[src/rtl/sram_ctrl_arb_if.sv]
// Bus bundle between the two requesters, the SRAM controller and the SRAM pins.
// slave is the controller's view; master is the requester/SRAM environment view.
interface sram_ctrl_arb_if #(
  parameter int AW = 5,
  parameter int DW = 32
);
  logic          req0;
  logic          req1;
  logic          we0;
  logic          we1;
  logic [AW-1:0] addr0;
  logic [AW-1:0] addr1;
  logic [DW-1:0] wdata0;
  logic [DW-1:0] wdata1;
  logic          gnt0;
  logic          gnt1;
  logic          done0;
  logic          done1;
  logic [DW-1:0] rdata;
  logic [AW-1:0] sram_a;
  logic [DW-1:0] sram_dout;
  logic          sram_doe;
  logic [DW-1:0] sram_din;
  logic          sram_ce;
  logic          sram_oe;
  logic          sram_wr;

  modport slave (
    input  req0, req1, we0, we1, addr0, addr1, wdata0, wdata1, sram_din,
    output gnt0, gnt1, done0, done1, rdata,
    output sram_a, sram_dout, sram_doe, sram_ce, sram_oe, sram_wr
  );

  modport master (
    output req0, req1, we0, we1, addr0, addr1, wdata0, wdata1, sram_din,
    input  gnt0, gnt1, done0, done1, rdata,
    input  sram_a, sram_dout, sram_doe, sram_ce, sram_oe, sram_wr
  );
endinterface

[src/rtl/sram_ctrl_arb.sv]
// Two-port round-robin controller for an asynchronous SRAM: cycle-counted
// CE/OE/WR sequencing with address, data and CE held for the whole access.
module sram_ctrl_arb #(
  parameter int AW        = 5,
  parameter int DW        = 32,
  parameter int SETUP_CYC = 3,
  parameter int WP_CYC    = 4,
  parameter int RD_CYC    = 7,
  parameter int RECOV_CYC = 2
) (
  input logic           clk,
  input logic           rst,
  sram_ctrl_arb_if.slave bus
);

  localparam int CMAX_A = (SETUP_CYC > WP_CYC) ? SETUP_CYC : WP_CYC;
  localparam int CMAX_B = (RD_CYC > RECOV_CYC) ? RD_CYC : RECOV_CYC;
  localparam int CMAX   = (CMAX_A > CMAX_B) ? CMAX_A : CMAX_B;
  localparam int CW     = (CMAX < 2) ? 1 : $clog2(CMAX);

  localparam logic [CW-1:0] CNT_ZERO  = CW'(0);
  localparam logic [CW-1:0] CNT_ONE   = CW'(1);
  localparam logic [CW-1:0] LD_SETUP  = CW'(SETUP_CYC - 1);
  localparam logic [CW-1:0] LD_WP     = CW'(WP_CYC - 1);
  localparam logic [CW-1:0] LD_RD     = CW'(RD_CYC - 1);
  localparam logic [CW-1:0] LD_RECOV  = CW'(RECOV_CYC - 1);

  typedef enum logic [2:0] {
    ST_IDLE   = 3'd0,
    ST_WSETUP = 3'd1,
    ST_WPULSE = 3'd2,
    ST_WEND   = 3'd3,
    ST_RDWAIT = 3'd4,
    ST_RECOV  = 3'd5
  } state_t;

  state_t        state_r;
  logic [CW-1:0] cnt_r;
  logic          ptr_r;
  logic          port_r;
  logic          gnt0_r;
  logic          gnt1_r;
  logic          done0_r;
  logic          done1_r;
  logic [DW-1:0] rdata_r;
  logic [AW-1:0] sram_a_r;
  logic [DW-1:0] sram_dout_r;
  logic          sram_doe_r;
  logic          sram_ce_r;
  logic          sram_oe_r;
  logic          sram_wr_r;

  logic          win_s;
  logic          we_s;
  logic [AW-1:0] addr_s;
  logic [DW-1:0] wdata_s;

  // Winner selection and mux of the winning port's request fields
  always_comb begin
    win_s   = 1'b0;
    we_s    = 1'b0;
    addr_s  = {AW{1'b0}};
    wdata_s = {DW{1'b0}};
    if (bus.req0 && bus.req1) begin
      win_s = ptr_r;
    end else if (bus.req1) begin
      win_s = 1'b1;
    end else begin
      win_s = 1'b0;
    end
    if (win_s) begin
      we_s    = bus.we1;
      addr_s  = bus.addr1;
      wdata_s = bus.wdata1;
    end else begin
      we_s    = bus.we0;
      addr_s  = bus.addr0;
      wdata_s = bus.wdata0;
    end
  end

  // Transaction sequencer with registered strobes, pulses and read data
  always_ff @(posedge clk) begin
    if (rst) begin
      state_r     <= ST_IDLE;
      cnt_r       <= CNT_ZERO;
      ptr_r       <= 1'b0;
      port_r      <= 1'b0;
      gnt0_r      <= 1'b0;
      gnt1_r      <= 1'b0;
      done0_r     <= 1'b0;
      done1_r     <= 1'b0;
      rdata_r     <= {DW{1'b0}};
      sram_a_r    <= {AW{1'b0}};
      sram_dout_r <= {DW{1'b0}};
      sram_doe_r  <= 1'b0;
      sram_ce_r   <= 1'b1;
      sram_oe_r   <= 1'b1;
      sram_wr_r   <= 1'b1;
    end else begin
      gnt0_r  <= 1'b0;
      gnt1_r  <= 1'b0;
      done0_r <= 1'b0;
      done1_r <= 1'b0;
      case (state_r)
        ST_IDLE: begin
          if (bus.req0 || bus.req1) begin
            port_r    <= win_s;
            ptr_r     <= ~win_s;
            gnt0_r    <= ~win_s;
            gnt1_r    <= win_s;
            sram_a_r  <= addr_s;
            sram_ce_r <= 1'b0;
            if (we_s) begin
              sram_dout_r <= wdata_s;
              sram_doe_r  <= 1'b1;
              cnt_r       <= LD_SETUP;
              state_r     <= ST_WSETUP;
            end else begin
              sram_oe_r <= 1'b0;
              cnt_r     <= LD_RD;
              state_r   <= ST_RDWAIT;
            end
          end
        end
        ST_WSETUP: begin
          if (cnt_r == CNT_ZERO) begin
            sram_wr_r <= 1'b0;
            cnt_r     <= LD_WP;
            state_r   <= ST_WPULSE;
          end else begin
            cnt_r <= cnt_r - CNT_ONE;
          end
        end
        ST_WPULSE: begin
          if (cnt_r == CNT_ZERO) begin
            sram_wr_r <= 1'b1;
            cnt_r     <= CNT_ZERO;
            state_r   <= ST_WEND;
          end else begin
            cnt_r <= cnt_r - CNT_ONE;
          end
        end
        // WR already high; data stays driven one more cycle for hold margin
        ST_WEND: begin
          sram_ce_r  <= 1'b1;
          sram_doe_r <= 1'b0;
          done0_r    <= ~port_r;
          done1_r    <= port_r;
          cnt_r      <= LD_RECOV;
          state_r    <= ST_RECOV;
        end
        ST_RDWAIT: begin
          if (cnt_r == CNT_ZERO) begin
            rdata_r   <= bus.sram_din;
            sram_ce_r <= 1'b1;
            sram_oe_r <= 1'b1;
            done0_r   <= ~port_r;
            done1_r   <= port_r;
            cnt_r     <= LD_RECOV;
            state_r   <= ST_RECOV;
          end else begin
            cnt_r <= cnt_r - CNT_ONE;
          end
        end
        // The IDLE cycle that follows is the last turnaround cycle before a grant
        ST_RECOV: begin
          if (cnt_r <= CNT_ONE) begin
            cnt_r   <= CNT_ZERO;
            state_r <= ST_IDLE;
          end else begin
            cnt_r <= cnt_r - CNT_ONE;
          end
        end
        default: begin
          state_r    <= ST_IDLE;
          cnt_r      <= CNT_ZERO;
          sram_doe_r <= 1'b0;
          sram_ce_r  <= 1'b1;
          sram_oe_r  <= 1'b1;
          sram_wr_r  <= 1'b1;
        end
      endcase
    end
  end

  assign bus.gnt0      = gnt0_r;
  assign bus.gnt1      = gnt1_r;
  assign bus.done0     = done0_r;
  assign bus.done1     = done1_r;
  assign bus.rdata     = rdata_r;
  assign bus.sram_a    = sram_a_r;
  assign bus.sram_dout = sram_dout_r;
  assign bus.sram_doe  = sram_doe_r;
  assign bus.sram_ce   = sram_ce_r;
  assign bus.sram_oe   = sram_oe_r;
  assign bus.sram_wr   = sram_wr_r;

endmodule

[src/flat_wrapper.sv]
// flat-port wrapper written by rule: the top's interface ports become plain ports
module sram_ctrl_arb_flat 
#(
  parameter int AW        = 5,
  parameter int DW        = 32,
  parameter int SETUP_CYC = 3,
  parameter int WP_CYC    = 4,
  parameter int RD_CYC    = 7,
  parameter int RECOV_CYC = 2
)
  (clk, rst, bus_req0, bus_req1, bus_we0, bus_we1, bus_addr0, bus_addr1, bus_wdata0, bus_wdata1, bus_sram_din, bus_gnt0, bus_gnt1, bus_done0, bus_done1, bus_rdata, bus_sram_a, bus_sram_dout, bus_sram_doe, bus_sram_ce, bus_sram_oe, bus_sram_wr);
  sram_ctrl_arb_if #(.AW(AW), .DW(DW)) bus_i ();
  input logic clk;
  input logic rst;
  input wire logic [$bits(bus_i.req0)-1:0] bus_req0;
  input wire logic [$bits(bus_i.req1)-1:0] bus_req1;
  input wire logic [$bits(bus_i.we0)-1:0] bus_we0;
  input wire logic [$bits(bus_i.we1)-1:0] bus_we1;
  input wire logic [$bits(bus_i.addr0)-1:0] bus_addr0;
  input wire logic [$bits(bus_i.addr1)-1:0] bus_addr1;
  input wire logic [$bits(bus_i.wdata0)-1:0] bus_wdata0;
  input wire logic [$bits(bus_i.wdata1)-1:0] bus_wdata1;
  input wire logic [$bits(bus_i.sram_din)-1:0] bus_sram_din;
  output wire logic [$bits(bus_i.gnt0)-1:0] bus_gnt0;
  output wire logic [$bits(bus_i.gnt1)-1:0] bus_gnt1;
  output wire logic [$bits(bus_i.done0)-1:0] bus_done0;
  output wire logic [$bits(bus_i.done1)-1:0] bus_done1;
  output wire logic [$bits(bus_i.rdata)-1:0] bus_rdata;
  output wire logic [$bits(bus_i.sram_a)-1:0] bus_sram_a;
  output wire logic [$bits(bus_i.sram_dout)-1:0] bus_sram_dout;
  output wire logic [$bits(bus_i.sram_doe)-1:0] bus_sram_doe;
  output wire logic [$bits(bus_i.sram_ce)-1:0] bus_sram_ce;
  output wire logic [$bits(bus_i.sram_oe)-1:0] bus_sram_oe;
  output wire logic [$bits(bus_i.sram_wr)-1:0] bus_sram_wr;
  assign bus_i.req0 = bus_req0;
  assign bus_i.req1 = bus_req1;
  assign bus_i.we0 = bus_we0;
  assign bus_i.we1 = bus_we1;
  assign bus_i.addr0 = bus_addr0;
  assign bus_i.addr1 = bus_addr1;
  assign bus_i.wdata0 = bus_wdata0;
  assign bus_i.wdata1 = bus_wdata1;
  assign bus_i.sram_din = bus_sram_din;
  assign bus_gnt0 = bus_i.gnt0;
  assign bus_gnt1 = bus_i.gnt1;
  assign bus_done0 = bus_i.done0;
  assign bus_done1 = bus_i.done1;
  assign bus_rdata = bus_i.rdata;
  assign bus_sram_a = bus_i.sram_a;
  assign bus_sram_dout = bus_i.sram_dout;
  assign bus_sram_doe = bus_i.sram_doe;
  assign bus_sram_ce = bus_i.sram_ce;
  assign bus_sram_oe = bus_i.sram_oe;
  assign bus_sram_wr = bus_i.sram_wr;
  sram_ctrl_arb #(.AW(AW), .DW(DW), .SETUP_CYC(SETUP_CYC), .WP_CYC(WP_CYC), .RD_CYC(RD_CYC), .RECOV_CYC(RECOV_CYC)) u_core (.clk(clk), .rst(rst), .bus(bus_i));
endmodule
[config.mk]
export PLATFORM = ihp-sg13g2
export DESIGN_NAME = sram_ctrl_arb_flat
export DESIGN_NICKNAME = d
export VERILOG_FILES = /design/src/rtl/sram_ctrl_arb_if.sv /design/src/rtl/sram_ctrl_arb.sv /design/src/flat_wrapper.sv
export SDC_FILE = /design/constraint.sdc
export NUM_CORES = 1
export LEC_CHECK = 0
export ABC_AREA = 1
export BUFFER_PORTS_ARGS = -buffer_cell sg13g2_buf_2
export CAP_MARGIN = 20
export CORE_UTILIZATION = 40
export CTS_BUF_LIST = sg13g2_buf_16
export CTS_CLUSTER_SIZE = 6
export DETAILED_ROUTE_END_ITERATION = 8
export PLACE_DENSITY = 0.81
export SETUP_SLACK_MARGIN = 0.1
export SYNTH_ARGS = -nofsm -noshare
export SYNTH_HDL_FRONTEND = slang
export SYNTH_SLANG_ARGS = --single-unit
[constraint.sdc]
create_clock -name clk -period 1.1 [get_ports clk]
set_input_delay 0.055 -clock clk [delete_from_list [all_inputs] [get_ports clk]]
set_output_delay 0.055 -clock clk [all_outputs]
set_load 0.05 [all_outputs]
==> impl_metrics.env, run 1 <==
export IMPL_power_density_cell_area_mw_per_mm2=1130
export IMPL_fin_worst_hold_slack_ns=0.0132
export IMPL_synth_flop_cell="sg13g2_dfrbpq_1"
export IMPL_worst_skew_pair_late_latency_ns=0.21
export IMPL_pins_over_their_fanout_limit=1
export IMPL_grt_overflow_total=0
export IMPL_worst_r2r_endpoint="u_core.state_r[0]"
export IMPL_worstPathRequired_ns=1.19
export IMPL_netlist_area_mm2=0.00778
export IMPL_total_global_routing_track_utilization=0.0829
export IMPL_drt_iter0_markers=199
export IMPL_timing_hold_worst_class="primary input to flip-flop"
export IMPL_finalWeightedCongestion=0.591
export IMPL_timing_rr_start="u_core.state_r[1]"
export IMPL_netlist_area_leader_share=0.535
export IMPL_timing_critical_path_from="u_core.state_r[1]"
export IMPL_tightestPinTransition_ns=0.227
export IMPL_flow_area_growth_from_synthesis_pct=61.8
export IMPL_grt_pass1_wl_um=28600
export IMPL_cts_tree="done"
export IMPL_worst_path_buf_inv=4
export IMPL_die_height_um=174
export IMPL_synth_most_common_cell="sg13g2_dfrbpq_1"
export IMPL_number_of_vias_in_the_routed_layout=4357
export IMPL_wl_per_cell_um=22.8
export IMPL_ioPinCount=189
export IMPL_num_antenna_cells=0
export IMPL_design_final_nets=983
export IMPL_synthDominantAreaCellType="sg13g2_dfrbpq_1"
export IMPL_max_clock_freq_mhz=936
export IMPL_crit_path_cell_trace="inv_4 > buf_1 > buf_1 > nand3_1 > nand2b_1 > nand3_1 > buf_4 > nand2_1 > nand2_1 > nor2_1"
export IMPL_worst_setup_hold_path_clk_slew_ns=0.02
export IMPL_yosysWarnings=1
export IMPL_fp_row_count=36
export IMPL_route_detailed_drc=0
export IMPL_ys_seq_area_frac=0.535
export IMPL_drive_gt1_frac=0.384
export IMPL_grt_start_max_net_pins=17
export IMPL_slowest_delay_ns=0.19
export IMPL_finalSetupViolations=0
export IMPL_worstSetupEndpointType="flip-flop"
export IMPL_hpwlAfterDp_um=15200
export IMPL_critPathMaxFanout=6
export IMPL_netlist_instances=468
export IMPL_syn_avg_cell_area_um2=16.6
export IMPL_first_pass_iters=4
export IMPL_synth_lib_cells_used_distinct=24
export IMPL_die_w_um=174
export IMPL_n_tap_cell=0
export IMPL_cts_sinks=85
export IMPL_inserted_clock_buffers=17
export IMPL_slew_headroom=0.909
export IMPL_result_of_the_run="finished with violations"
export IMPL_core_mm2=0.0189
export IMPL_crit_path_start_kind="flip-flop"
export IMPL_synth_seq_cells=85
export IMPL_p_leak_nw=504
export IMPL_layout_worst_path_cycle_share=0.972
export IMPL_die_area_mm2=0.0304
export IMPL_port_buffers=188
export IMPL_cts_max_level=4
export IMPL_worst_endpoint_arrival_ns=1.16
export IMPL_min_clock_period_post_route_ns=1.07
export IMPL_synthTopCellsByCount="85 x sg13g2_dfrbpq_1, 79 x sg13g2_a21oi_1, 73 x sg13g2_o21ai_1, 46 x sg13g2_inv_1, 36 x sg13g2_nor2b_1"
export IMPL_grt_antenna_before_repair=0
export IMPL_hold_path_startpoint="bus_sram_din[24]"
export IMPL_worst_ir_drop_vdd_mv=20.9
export IMPL_ff2ff_setup_slack_ns=0.03
export IMPL_antenna_violating_nets_post_route=0
export IMPL_drt_wl_total_um=20100
export IMPL_initial_core_util=0.412
export IMPL_avgViaCountPerCell=4.95
export IMPL_maximum_clock_skew_at_final_layout_ns=0.00359
export IMPL_maxCapViolations=0
export IMPL_cts_max_path_buffers=2
export IMPL_finalPower_mw=14.2
export IMPL_timing_critical_path_max_delay_family="simple AND/OR/NAND/NOR gates"
export IMPL_final_hold_viol_count=0
export IMPL_vias_in_the_first_global_route=4425
export IMPL_violations="fanout limit"
export IMPL_worstHoldPathCells=3
export IMPL_worst_hold_path_endpoint="u_core.bus.rdata[24]"
export IMPL_path_class="flip-flop to flip-flop"
export IMPL_clockRootBuffer="sg13g2_buf_16"
export IMPL_worst_r2r_cell_count=10
export IMPL_netlist_top_cells_area="sg13g2_dfrbpq_1 54%, sg13g2_a21oi_1 9.2%, sg13g2_o21ai_1 8.5%"
export IMPL_final_max_slew_violation_count=0
export IMPL_worst_path_max_delay_cell="sg13g2_dfrbpq_2"
export IMPL_rsz_0062_raised_after_global_routing="yes"
## final cells by class
| cell class | instances | area [um^2] |
|---|---|---|
| inverter | 48 | 278 |
| timing repair buffer | 330 | 3700 |
| multi-input combinational | 304 | 2980 |
| clock buffer | 17 | 771 |
| fill | 944 | 6290 |
| tie | 85 | 617 |
| sequential | 85 | 4170 |
| clock inverter | 11 | 59.9 |
## worst max path at each step
stage,endpoint,slack (ns),depth (start not counted)
finish,u_core.state_r[0],0.03,10
floorplan,u_core.bus.sram_dout[0],0.10,9
global route,u_core.bus.sram_dout[21],-0.05,10
detailed placement,u_core.bus.rdata[20],-0.03,8
CTS,u_core.bus.sram_dout[20],0.06,9
global placement,u_core.bus.sram_dout[30],0.04,9
## state kept, by name, summed over array words and instances, names as in the netlist
name,flops
u_core.port_r,1
u_core.bus.sram_wr,1
u_core.bus.gnt0,1
u_core.ptr_r,1
u_core.bus.sram_a,5
u_core.state_r,3
u_core.bus.sram_doe,1
u_core.bus.rdata,32
u_core.bus.done1,1
u_core.bus.gnt1,1
u_core.bus.done0,1
u_core.bus.sram_oe,1
u_core.bus.sram_ce,1
u_core.cnt_r,3
u_core.bus.sram_dout,32
## metrics by stage
step	TNS, ns	cell area (um^2)	utilization	instances	worst slack, ns
detailed placement	-0.0359	10400	0.552	795	-0.0260
global route	-0.685	12600	0.667	880	-0.0494
CTS	0	11800	0.626	853	0.0568
finish	0	12600	0.667	880	0.0311
global placement	0	10400	0.552	794	0.0390
floorplan	0	8390	-	552	0.102
## power breakdown
group / switching, mW / internal, mW
logic: 3.01 / 2.25
registers: 0.305 / 5.32
clock network: 1.03 / 2.26
total: 4.34 / 9.84
## tightest hold or removal path: cells and delay by family
family / cells / cell delay, ns
buf+inv: 2 / 0.09
compound gates: 1 / 0.05
## kinds of logic (layout without fill, tap and decap cells)
| family | after synthesis | count (layout) | synth area share |
|---|---|---|---|
| AOI/OAI and AO/OA | 186 | 186 | 0.238 |
| other | 1 | 85 | 0.000933 |
| DFF | 85 | 85 | 0.535 |
| buffers and inverters | 78 | 406 | 0.0970 |
| and+or+nand+nor | 117 | 117 | 0.126 |
| xor gates and xnor gates | 1 | 1 | 0.00187 |
## layer usage
layer	vias up	share of wire	wire length (um)	GRT usage
Metal5	-	0	0	0
Metal1	2370	-	-	-
Metal4	0	0.026	531	0.000744
Metal2	1912	0.57	11500	0.217
Metal3	75	0.40	8010	0.124
## what timing repair did
item,in CTS,in global routing
cloned,0,0
hold endpoints to repair,15,0
pin swaps,9,32
hold buffers,15,0
gates resized for setup,30,76
setup buffers,15,27
endpoints found under the setup margin,58,79
## placed cells by master, fill, tap and decap left out
cell type | synthesis | routed
sg13g2_nand2_1 | 30 | 20
sg13g2_nand3_1 | 13 | 13
sg13g2_buf_16 | 3 | 29
sg13g2_tiehi | 1 | 85
sg13g2_a21oi_2 | 28 | 33
sg13g2_nand2_2 | 3 | 13
sg13g2_dlygate4sd3_1 | 0 | 15
sg13g2_buf_1 | 8 | 69
sg13g2_inv_2 | 1 | 3
sg13g2_nor2_2 | 4 | 15
sg13g2_xnor2_1 | 1 | 1
sg13g2_nor3_1 | 8 | 4
sg13g2_dfrbpq_2 | 0 | 5
sg13g2_a221oi_1 | 1 | 1
sg13g2_nor3_2 | 0 | 4
sg13g2_nor2b_1 | 36 | 36
sg13g2_a21oi_1 | 79 | 74
sg13g2_nor2_1 | 20 | 9
sg13g2_buf_8 | 6 | 19
sg13g2_a22oi_1 | 5 | 5
sg13g2_o21ai_1 | 73 | 73
sg13g2_nand2b_1 | 3 | 3
sg13g2_buf_4 | 6 | 2
sg13g2_inv_4 | 1 | 2
sg13g2_dfrbpq_1 | 85 | 80
sg13g2_buf_2 | 7 | 213
sg13g2_inv_1 | 46 | 54
Power figures use the tool's default switching activity.
==> inputs of run 2 (changes only) <==
SETUP_SLACK_MARGIN = 0.15   (was 0.1)
==> run 2 against run 1 <==
  * The flow finishes with violations (fanout limit, setup timing)
  * Maximum frequency fell by 4.4%
  * Register-to-register slack worse by 0.05 ns
  * Sequential share of layout area decreased by 0.75 points
  * Clock-buffer cell count stayed put
  * First-iteration DRC count increased by 18%
  * Combinational power up 6.3%
==> impl_metrics.env, run 2 (same netlist as run 1, synthesis figures left out) <==
export IMPL_slew_headroom=0.908
export IMPL_die_area_mm2=0.0304
export IMPL_final_max_slew_violation_count=0
export IMPL_number_of_vias_in_the_routed_layout=4442
export IMPL_drive_gt1_frac=0.401
export IMPL_place_inst=795
export IMPL_die_w_um=174
export IMPL_avgViaCountPerCell=4.99
export IMPL_num_antenna_cells=0
export IMPL_violations="fanout limit, setup timing"
export IMPL_drt_wl_total_um=20300
export IMPL_grt_antenna_before_repair=0
export IMPL_result_of_the_run="finished with violations"
export IMPL_timing_hold_worst_class="primary input to flip-flop"
export IMPL_place_ws_ns=-0.0260
export IMPL_post_layout_nonfiller_instances=890
export IMPL_detail_route_wirelength_metal2_um=11800
export IMPL_finalPower_mw=14.5
export IMPL_fin_worst_hold_slack_ns=0.0109
export IMPL_port_buffers=188
export IMPL_first_pass_iters=4
export IMPL_initial_core_util=0.412
export IMPL_rsz_0062_raised_after_global_routing="yes"
export IMPL_dr_wl_metal4_um=487
export IMPL_vias_in_the_first_global_route=4503
export IMPL_maximum_clock_skew_at_final_layout_ns=0.00411
export IMPL_final_worst_path_setup_slack_ns=-0.0187
export IMPL_cts_sinks=85
export IMPL_total_global_routing_track_utilization=0.0854
export IMPL_worst_endpoint_arrival_ns=1.21
export IMPL_ioPinCount=189
export IMPL_core_mm2=0.0189
export IMPL_worst_setup_hold_path_clk_slew_ns=0.03
export IMPL_worst_path_max_delay_cell="sg13g2_dfrbpq_2"
export IMPL_clockRootBuffer="sg13g2_buf_16"
export IMPL_crit_path_start_kind="flip-flop"
export IMPL_setup_total_negative_slack_ns=-0.0348
export IMPL_worst_ir_drop_vdd_mv=65.6
export IMPL_crit_path_cell_trace="nor2_2 > nand2_2 > buf_1 > buf_2 > buf_8 > nor2_2 > nor2_2 > nand3_1 > buf_4 > nand2_2 > nand2_2 > nor2_2"
export IMPL_finalSetupViolations=3
export IMPL_grt_pass1_wl_um=29500
export IMPL_flow_area_growth_from_synthesis_pct=65.4
export IMPL_layout_worst_path_cycle_share=1.02
export IMPL_die_height_um=174
export IMPL_finalWeightedCongestion=0.591
export IMPL_worstPathRequired_ns=1.19
export IMPL_drt_iter0_markers=234
export IMPL_layout_commonest_cell="sg13g2_buf_2"
export IMPL_slowest_delay_ns=0.21
export IMPL_fp_row_count=36
export IMPL_power_density_cell_area_mw_per_mm2=1130
export IMPL_antenna_violating_nets_post_route=0
export IMPL_tightestPinTransition_ns=0.232
export IMPL_pins_over_their_fanout_limit=1
export IMPL_final_hold_viol_count=0
export IMPL_cts_max_path_buffers=2
export IMPL_max_clock_freq_mhz=894
export IMPL_dr_wl_metal3_um=7970
export IMPL_critPathMaxFanout=6
export IMPL_p_leak_nw=497
export IMPL_min_clock_period_post_route_ns=1.12
export IMPL_worst_skew_pair_late_latency_ns=0.21
export IMPL_cts_max_level=4
export IMPL_cts_tree="done"
export IMPL_design_final_nets=993
export IMPL_n_tap_cell=0
export IMPL_mostFrequentLayoutCells="213 x sg13g2_buf_2, 85 x sg13g2_tiehi, 82 x sg13g2_dfrbpq_1"
export IMPL_grt_overflow_total=0
export IMPL_route_detailed_drc=0
export IMPL_maxCapViolations=0
export IMPL_wl_per_cell_um=22.8
export IMPL_worstSetupEndpointType="flip-flop"
export IMPL_inserted_clock_buffers=17
export IMPL_path_class="flip-flop to flip-flop"
export IMPL_timing_critical_path_mode_cell="sg13g2_nor2_2"
export IMPL_hpwlAfterDp_um=15200
export IMPL_grt_start_max_net_pins=17
## run 2: power breakdown
part	internal, mW	total [mW]	switching (mW)
sequential	5.32	5.63	0.312
combinational	2.50	5.59	3.09
clock	2.26	3.28	1.02
total	10.1	14.5	4.43
## run 2: metal layers
layer | vias up | GRT usage | share of wire
Metal4 | 0 | 0.00119 | 0.024
Metal1 | 2392 | - | -
Metal3 | 94 | 0.125 | 0.39
Metal2 | 1956 | 0.228 | 0.58
Metal5 | - | 0 | 0
## run 2: final cells by class
class | count | area, um^2
Clock buffer | 17 | 771
Clock inverter | 11 | 59.9
Fill cell | 907 | 6010
Inverter | 48 | 281
Multi-Input combinational cell | 304 | 3020
Sequential cell | 85 | 4170
Tie cell | 85 | 617
Timing Repair Buffer | 340 | 3940
## run 2: timing repair
action                                  in CTS  in global routing
setup buffers                               37                 15
gates resized for setup                     56                 83
hold buffers                                15                  0
pin swaps                                   20                 36
hold endpoints to repair                    15                  0
endpoints found under the setup margin      75                 84
## run 2: final timing paths
check | to | from | slack (ns) | depth (start not counted)
worst max register to register | u_core.state_r[0] | u_core.state_r[0] | -0.02 | 12
worst min-delay path | u_core.bus.sram_a[3] | bus_addr0[3] | 0.01 | 3
worst min register to register | u_core.bus.sram_doe | u_core.bus.sram_doe | 0.29 | 2
worst max-delay path | u_core.state_r[0] | u_core.state_r[0] | -0.02 | 12
## run 2: critical path, delay by kind of cell (launching register included)
family | cells | cell delay (ns)
and+or+nand+nor | 8 | 0.45
buffers and inverters | 4 | 0.36
DFF | 1 | 0.21
## run 2: through the flow
stage | util | instance area (um^2)
after global placement | 0.552 | 10400
final | 0.681 | 12900
after CTS | 0.643 | 12100
after detailed placement | 0.552 | 10400
after global routing | 0.681 | 12900
after floorplan | - | 8390
==> inputs of run 3 (changes only) <==
CAP_MARGIN = default   (was 20)
CORE_UTILIZATION = 30   (was 40)
PLACE_DENSITY = 0.66   (was 0.81)
==> run 3 against run 2 <==
  * The flow finishes with violations (fanout limit)
  * Clock power barely moved
  * Total power fell by 4.9%
  * Sequential share of layout area rose by 1.0 points
  * Final cell count fell by 2.8%
  * Non-clock buffer count fell by 25
  * Sequential power barely moved
  * Clock-buffer cell count did not move
  * Clock skew rose by 0.0026 ns
  * Largest power group unchanged
==> impl_metrics.env, run 3 (same netlist as run 1, synthesis figures left out) <==
export IMPL_power_report_internal_total_mw=9.61
export IMPL_timing_hold_worst_class="primary input to flip-flop"
export IMPL_core_mm2=0.0255
export IMPL_initial_core_util=0.306
export IMPL_crit_path_start_kind="flip-flop"
export IMPL_critPathMaxFanout=8
export IMPL_drt_iter0_markers=150
export IMPL_slew_headroom=0.899
export IMPL_die_height_um=196
export IMPL_final_max_slew_violation_count=0
export IMPL_antenna_violating_nets_post_route=0
export IMPL_clockRootBuffer="sg13g2_buf_16"
export IMPL_first_pass_iters=4
export IMPL_final_hold_viol_count=0
export IMPL_maxCapViolations=0
export IMPL_total_global_routing_track_utilization=0.0689
export IMPL_die_w_um=196
export IMPL_share_comb_of_total_power=0.356
export IMPL_tightestPinTransition_ns=0.253
export IMPL_worstPathRequired_ns=1.19
export IMPL_layout_cell_area_non_filler_mm2=0.0125
export IMPL_number_of_vias_in_the_routed_layout=4187
export IMPL_design_final_nets=968
export IMPL_grt_pass1_wl_um=29800
export IMPL_mostFrequentLayoutCells="206 x sg13g2_buf_2, 85 x sg13g2_tiehi, 82 x sg13g2_dfrbpq_1"
export IMPL_port_buffers=188
export IMPL_cts_max_level=4
export IMPL_rsz_0062_raised_after_global_routing="yes"
export IMPL_maximum_clock_skew_at_final_layout_ns=0.00670
export IMPL_pins_over_their_fanout_limit=1
export IMPL_num_antenna_cells=0
export IMPL_p_leak_nw=914
export IMPL_drive_gt1_frac=0.366
export IMPL_cts_sinks=85
export IMPL_grt_antenna_before_repair=0
export IMPL_power_density_cell_area_mw_per_mm2=1110
export IMPL_switching_share=0.303
export IMPL_wl_per_cell_um=22.8
export IMPL_power_spent_charging_and_discharging_nets_mw=4.18
export IMPL_cts_tree="done"
export IMPL_area_after_detailed_placement_mm2=0.0105
export IMPL_ioPinCount=189
export IMPL_cts_max_path_buffers=2
export IMPL_worst_ir_drop_vdd_mv=21.2
export IMPL_die_area_mm2=0.0384
export IMPL_avgViaCountPerCell=4.84
export IMPL_finalWeightedCongestion=0.583
export IMPL_power_clock_fraction=0.237
export IMPL_worstSetupEndpointType="flip-flop"
export IMPL_layout_worst_path_cycle_share=0.988
export IMPL_finalPower_mw=13.8
export IMPL_drt_wl_total_um=19700
export IMPL_hpwlAfterDp_um=15500
export IMPL_fin_util=0.490
export IMPL_vias_in_the_first_global_route=4409
export IMPL_grt_overflow_total=0
export IMPL_inserted_clock_buffers=17
export IMPL_worst_skew_pair_late_latency_ns=0.22
export IMPL_flow_area_growth_from_synthesis_pct=60.3
export IMPL_fp_row_count=42
export IMPL_path_class="flip-flop to flip-flop"
export IMPL_worst_setup_hold_path_clk_slew_ns=0.03
export IMPL_power_frac_seq=0.408
export IMPL_grt_start_max_net_pins=17
export IMPL_result_of_the_run="finished with violations"
export IMPL_fin_worst_hold_slack_ns=0.0159
export IMPL_min_clock_period_post_route_ns=1.09
export IMPL_violations="fanout limit"
export IMPL_finalSetupViolations=0
export IMPL_route_detailed_drc=0
export IMPL_layout_commonest_cell="sg13g2_buf_2"
export IMPL_worst_endpoint_arrival_ns=1.17
export IMPL_max_clock_freq_mhz=920
export IMPL_n_tap_cell=0
## run 3: per-stage QoR
step | TNS [ns] | setup WS [ns] | cells
detailed placement | -0.0475 | -0.0203 | 787
floorplan | 0 | 0.102 | 552
finish | 0 | 0.0135 | 865
CTS | 0 | 0.0343 | 859
global route | -1.85 | -0.0772 | 865
global placement | 0 | 0.0233 | 787
## run 3: area by class of cell
class	instances	area, um^2
tie	85	617
inverter	48	274
clock buffer	17	771
clock inverter	11	59.9
sequential	85	4170
timing repair buffer	315	3650
fill	1490	13000
multi-input combinational	304	2920
## run 3: critical path, cell delays in order (launching register included)
cell and delay, ns:
sg13g2_dfrbpq_2 0.20, sg13g2_buf_1 0.09, sg13g2_nand3_1 0.13, sg13g2_nor2_2 0.09, sg13g2_buf_8 0.14, sg13g2_buf_16 0.10
sg13g2_buf_8 0.07, sg13g2_o21ai_1 0.05, sg13g2_a21oi_1 0.08
## run 3: final timing paths
check | start | slack, ns | to | cells past startpoint
worst min register to register | u_core.bus.sram_doe | 0.30 | u_core.bus.sram_doe | 2
worst min-delay path | bus_sram_din[24] | 0.02 | u_core.bus.rdata[24] | 3
worst max register to register | u_core.state_r[2] | 0.01 | u_core.bus.rdata[1] | 8
worst max-delay path | u_core.state_r[2] | 0.01 | u_core.bus.rdata[1] | 8
## run 3: power groups by stage
stage	clock network [mW]	logic, mW	registers, mW
after floorplan	0	1.70	6.75
after global placement	0	4.12	5.64
after detailed placement	0	4.15	5.66
after CTS	3.35	4.61	5.63
after global routing	3.46	5.27	5.70
final	3.27	4.90	5.62
## run 3: repair_timing
item / CTS / global route
hold buffers: 27 / 0
endpoints found under the hold margin: 27 / 0
setup buffers: 17 / 6
gates resized for setup: 48 / 29
pin swaps: 7 / 9
setup endpoints to repair: 77 / 82
## run 3: metal layers
metal / GRT usage / up-vias / wire [um]
Metal4: 0 / 0 / 290
Metal2: 0.178 / 1785 / 11200
Metal1: - / 2348 / -
Metal5: 0 / - / 0
Metal3: 0.105 / 54 / 8170
